==> config.mk <==
export PLATFORM = ihp-sg13g2
export DESIGN_NAME = lamp_alternator_ctrl
export DESIGN_NICKNAME = d
export VERILOG_FILES = /design/src/rtl/lamp_alternator_ctrl.sv
export SDC_FILE = /design/constraint.sdc
export NUM_CORES = 1
export LEC_CHECK = 0
export ABC_CLOCK_PERIOD_IN_PS = 1000
export BUFFER_PORTS_ARGS = -buffer_cell sg13g2_buf_2
export CAP_MARGIN = 15
export CORE_MARGIN = 20
export CORE_UTILIZATION = 35
export DETAILED_ROUTE_END_ITERATION = 16
export PLACE_DENSITY_LB_ADDON = 0.2
export REMOVE_ABC_BUFFERS = 1
export SLEW_MARGIN = 20
export SYNTH_ARGS = -nofsm -noshare
export SYNTH_HDL_FRONTEND = slang
export SYNTH_SLANG_ARGS = --single-unit
==> constraint.sdc <==
create_clock -name Clock -period 1 [get_ports Clock]
set_input_delay 0.15 -clock Clock [delete_from_list [all_inputs] [get_ports Clock]]
set_output_delay 0.15 -clock Clock [all_outputs]
set_load 0.02 [all_outputs]
==> src/rtl/lamp_alternator_ctrl.sv <==
// Two-lamp alternator: synchronizes i/s, debounces s, and sequences l1/l2 through
// lamp test, blank and an alternating run pattern with a programmable dwell.
module lamp_alternator_ctrl #(
    parameter int DWELL = 8,
    parameter int DEB   = 4,
    parameter int CNT_W = 8
) (
    input  logic Clock,
    input  logic Resetn,
    input  logic i,
    input  logic s,
    output logic l1,
    output logic l2,
    output logic phase,
    output logic swap
);

    typedef enum logic [1:0] {
        BLANK,
        LAMP_TEST,
        RUN_A,
        RUN_B
    } state_t;

    localparam logic [CNT_W-1:0] DWELL_LAST = CNT_W'(DWELL - 1);
    localparam logic [CNT_W-1:0] DEB_LAST   = CNT_W'(DEB - 1);

    logic             iS1_q, iS2_q;
    logic             sS1_q, sS2_q;
    logic             sDeb_q, sDeb_d;
    logic [CNT_W-1:0] debCnt_q, debCnt_d;
    state_t           state_q, state_d;
    logic [CNT_W-1:0] dwellCnt_q, dwellCnt_d;
    logic             phase_q, phase_d;
    logic             swap_q, swap_d;
    logic             l1_q, l1_d;
    logic             l2_q, l2_d;
    logic             runNow;

    always_ff @(posedge Clock or negedge Resetn) begin
        if (!Resetn) begin
            iS1_q      <= 1'b0;
            iS2_q      <= 1'b0;
            sS1_q      <= 1'b0;
            sS2_q      <= 1'b0;
            sDeb_q     <= 1'b0;
            debCnt_q   <= '0;
            state_q    <= BLANK;
            dwellCnt_q <= '0;
            phase_q    <= 1'b0;
            swap_q     <= 1'b0;
            l1_q       <= 1'b0;
            l2_q       <= 1'b0;
        end else begin
            iS1_q      <= i;
            iS2_q      <= iS1_q;
            sS1_q      <= s;
            sS2_q      <= sS1_q;
            sDeb_q     <= sDeb_d;
            debCnt_q   <= debCnt_d;
            state_q    <= state_d;
            dwellCnt_q <= dwellCnt_d;
            phase_q    <= phase_d;
            swap_q     <= swap_d;
            l1_q       <= l1_d;
            l2_q       <= l2_d;
        end
    end

    // The accepting edge is the one on which the counter would reach DEB.
    always_comb begin
        sDeb_d   = sDeb_q;
        debCnt_d = '0;
        if (sS2_q != sDeb_q) begin
            if (debCnt_q == DEB_LAST) begin
                sDeb_d = sS2_q;
            end else begin
                debCnt_d = debCnt_q + CNT_W'(1);
            end
        end
    end

    assign runNow = (state_q == RUN_A) || (state_q == RUN_B);

    // Dwell advances for every cycle spent lit in a run state; BLANK just holds it.
    always_comb begin
        state_d    = state_q;
        dwellCnt_d = dwellCnt_q;
        phase_d    = phase_q;
        swap_d     = 1'b0;
        if (!iS2_q) begin
            state_d    = LAMP_TEST;
            phase_d    = 1'b0;
            dwellCnt_d = '0;
        end else begin
            if (runNow) begin
                if (dwellCnt_q == DWELL_LAST) begin
                    phase_d    = ~phase_q;
                    dwellCnt_d = '0;
                    swap_d     = 1'b1;
                end else begin
                    dwellCnt_d = dwellCnt_q + CNT_W'(1);
                end
            end
            if (sDeb_q) begin
                state_d = BLANK;
            end else if (state_q == LAMP_TEST) begin
                state_d = RUN_A;
            end else begin
                state_d = phase_d ? RUN_B : RUN_A;
            end
        end
    end

    always_comb begin
        l1_d = 1'b0;
        l2_d = 1'b0;
        case (state_d)
            LAMP_TEST: begin
                l1_d = 1'b1;
                l2_d = 1'b1;
            end
            RUN_A:   l1_d = 1'b1;
            RUN_B:   l2_d = 1'b1;
            default: ;
        endcase
    end

    assign l1    = l1_q;
    assign l2    = l2_q;
    assign phase = phase_q;
    assign swap  = swap_q;

endmodule

==> results.tsv <==
metric	value	unit
share of the cycle needed by the critical path after routing	93.8	%
Syn Std Cell Area	2060	sq um
number of optimization iterations in the first detailed-route pass	4	
post-route total power	2190	uW
total core area	5480	sq um
area after detailed placement	2200	sq um
relative slew slack	87.2	%
fraction of layout cells with a size suffix above 1	12.0	%
residual DRC count	0	
cell at the root of the clock tree	buf_4	
biggest area consumer among synthesized cells	dfrbpq_1	
wire length of the first global-routing pass	4930	um
post-CTS setup buffer count	0	
Comb power frac	8.4	%
minimum setup slack among reg-to-reg paths	60	ps
number of max-fanout violations in the final report	0	
Die W	117	um
highest attainable clock frequency	1.07	GHz
area share of the leading cell type in the synthesized netlist	61.9	%
clock tree from TritonCTS	done	
critical-path maximum fanout	2	
final hold violations	0	
Initial Utilization	37.5	%
yosys synthesis warning count	1	
Cell Pwr Density	957	nW/um^2
switching portion of total power	17.8	%
vias in the first global route	848	
leakage power total	0.207	uW
count of cells resized by post-cts repair	0	
H-tree Lvls	2	
Sink Count	26	
routability congestion estimate	0.469	
synthesized area per cell	20.6	sq um
total area of sequential cells	1270	sq um
Worst EP required	1080	ps
maximum buffer depth of the clock tree	2	
post-detailed-route wirelength per cell	22.2	um
sequential cell fraction of total power	72.7	%
number of tap cells added at floorplan	0	
Setup Total Neg Slack	0	ps
Seq cells post-synth	26	
Iteration-0 DRC Markers	24	
drt total wl	2780	um
minimum setup slack in the final design	62.2	ps
Crit path arrival time	1010	ps
min Tclk post-route	938	ps
total track usage	3.19	%
dominant synthesized flop cell	dfrbpq_1	
crit end category	flip-flop	
setup slack at placement	62.5	ps
remaining antenna violation count	0	
registers with the most flip-flops	debCnt_q x8, dwellCnt_q x8	
post-layout net count	129	
most numerous cell in the Yosys netlist	dfrbpq_1	
origin of the worst min-delay path	s	
Synth Instances	100	
number of max-slew violations in the final report	0	
Top Ports	8	
cell internal pwr	1800	uW
Critical Path Source Type	flip-flop	
Detailed Place HPWL	1960	um
number of distinct library cells after synthesis	23	
portion of total power attributed to the clock network	18.9	%
Largest delay share family, worst path	simple AND/OR/NAND/NOR gates	
via-per-instance ratio	6.12	
Congestion Overflow GR	0	
worst vdd rail ir drop	4.79	mV
number of fillers in the final layout	338	
slew of the pin with the lowest slew margin	320	ps
Site Rows	19	
Final Cell Area	2290	sq um
area taken by multi-input logic gates	767	sq um
Largest stage delay, worst path	190	ps
pin count of the biggest net entering global routing	9	
number of buffers inserted during clock tree synthesis	5	
synth cell count leaders	dfrbpq_1 (26), nor2_1 (19), xor2_1 (9), xnor2_1 (7), nand2_1 (6)	
chain of cells forming the critical path	or2_1, nor3_1, buf_1, mux2_1, nand3b_1	
Die Span Y	117	um
hold crit path type	input pin to flip-flop	
clock slew seen by the registers of the worst setup and hold paths	50	ps
clock insertion delay at the later pin of the skew report	190	ps
Finish-stage setup viols	0	
hold_buf cts	0	
Reg2Reg Launch Point	dwellCnt_q[7]	
antenna violations before repair	0	
total net switching power	389	uW
number of max-cap violations	0	
number of buffers and inverters on the critical path	1	
startpoint of the worst setup timing path	dwellCnt_q[7]	
outcome	complete, no violations	
clock skew after layout	3.16	ps
via count	765	
quantity of I/O buffers inserted on ports	7	
Seq/Total Area, Yosys	61.9	%
Area growth, synth to finish	11.2	%
antenna diode count	0	
synth top area cells	dfrbpq_1 (62%), nor2_1 (6.7%), xor2_1 (6.3%)	
Die Area	13600	sq um
category of the critical setup timing path	flip-flop to flip-flop	
setup repair after global routing missed its margin	no	
cell type of the slowest stage on the worst timing path	dfrbpq_1	
## worst paths after layout
kind | end | cells after the start
worst max-delay path | l2 | 5
worst min-delay path | sS1_q | 1
worst max register to register | l2 | 5
worst min register to register | sS2_q | 0
max in group asynchronous | debCnt_q[1] | 2
min in group asynchronous | dwellCnt_q[1] | 1
## final cells by class
| type | count | share of cell area (%) |
|---|---|---|
| repair buffers | 19 | 6.66 |
| multi-input cells | 71 | 33.5 |
| clock buffers | 5 | 3.17 |
| flip-flops and latches | 26 | 55.7 |
| clock inverters | 2 | 0.476 |
| inverters | 2 | 0.476 |
## power groups by stage
stage,combinational (uW),sequential [uW],clock [uW]
floorplan,104,1610,0
CTS,185,1590,430
finish,183,1590,413
global route,209,1600,472
global placement,179,1610,0
detailed placement,181,1610,0
## cell families after synthesis
logic type	count (synthesis)	synth area share (%)
mux	3	2.65
xor+xnor	16	11.3
buf+inv	3	0.882
compound gates	2	1.15
simple gates	50	22.1
flops	26	61.9
## layer usage
metal,track usage [%],wire length [um],vias up
Metal2,7.47,1410,347
Metal4,0,23,0
Metal3,5.51,1340,6
Metal5,0,0,-
Metal1,-,-,412
## through the flow
stage,hold slack [ps],util [%],cells
finish,40.4,41.7,125
global route,19.0,41.7,125
CTS,32.3,41.7,125
detailed placement,186,40.2,118
global placement,185,40.2,118
floorplan,182,-,99
## cells in the final DEF (no fill, tap or decap)
master and n:
a21oi_1 1, a221oi_1 1, and2_1 1, and4_1 1
and4_2 1, buf_1 11, buf_2 8, buf_4 5
dfrbpq_1 26, inv_1 4, mux2_1 3, nand2_1 6
nand2b_1 1, nand3_1 4, nand3b_1 1, nand4_1 4
nor2_1 19, nor2b_1 2, nor3_1 3, nor4_1 2
nor4_2 1, or2_1 2, or3_1 1, or4_1 1
xnor2_1 7, xor2_1 9
Note: power is estimated with default switching activity, not from simulation.
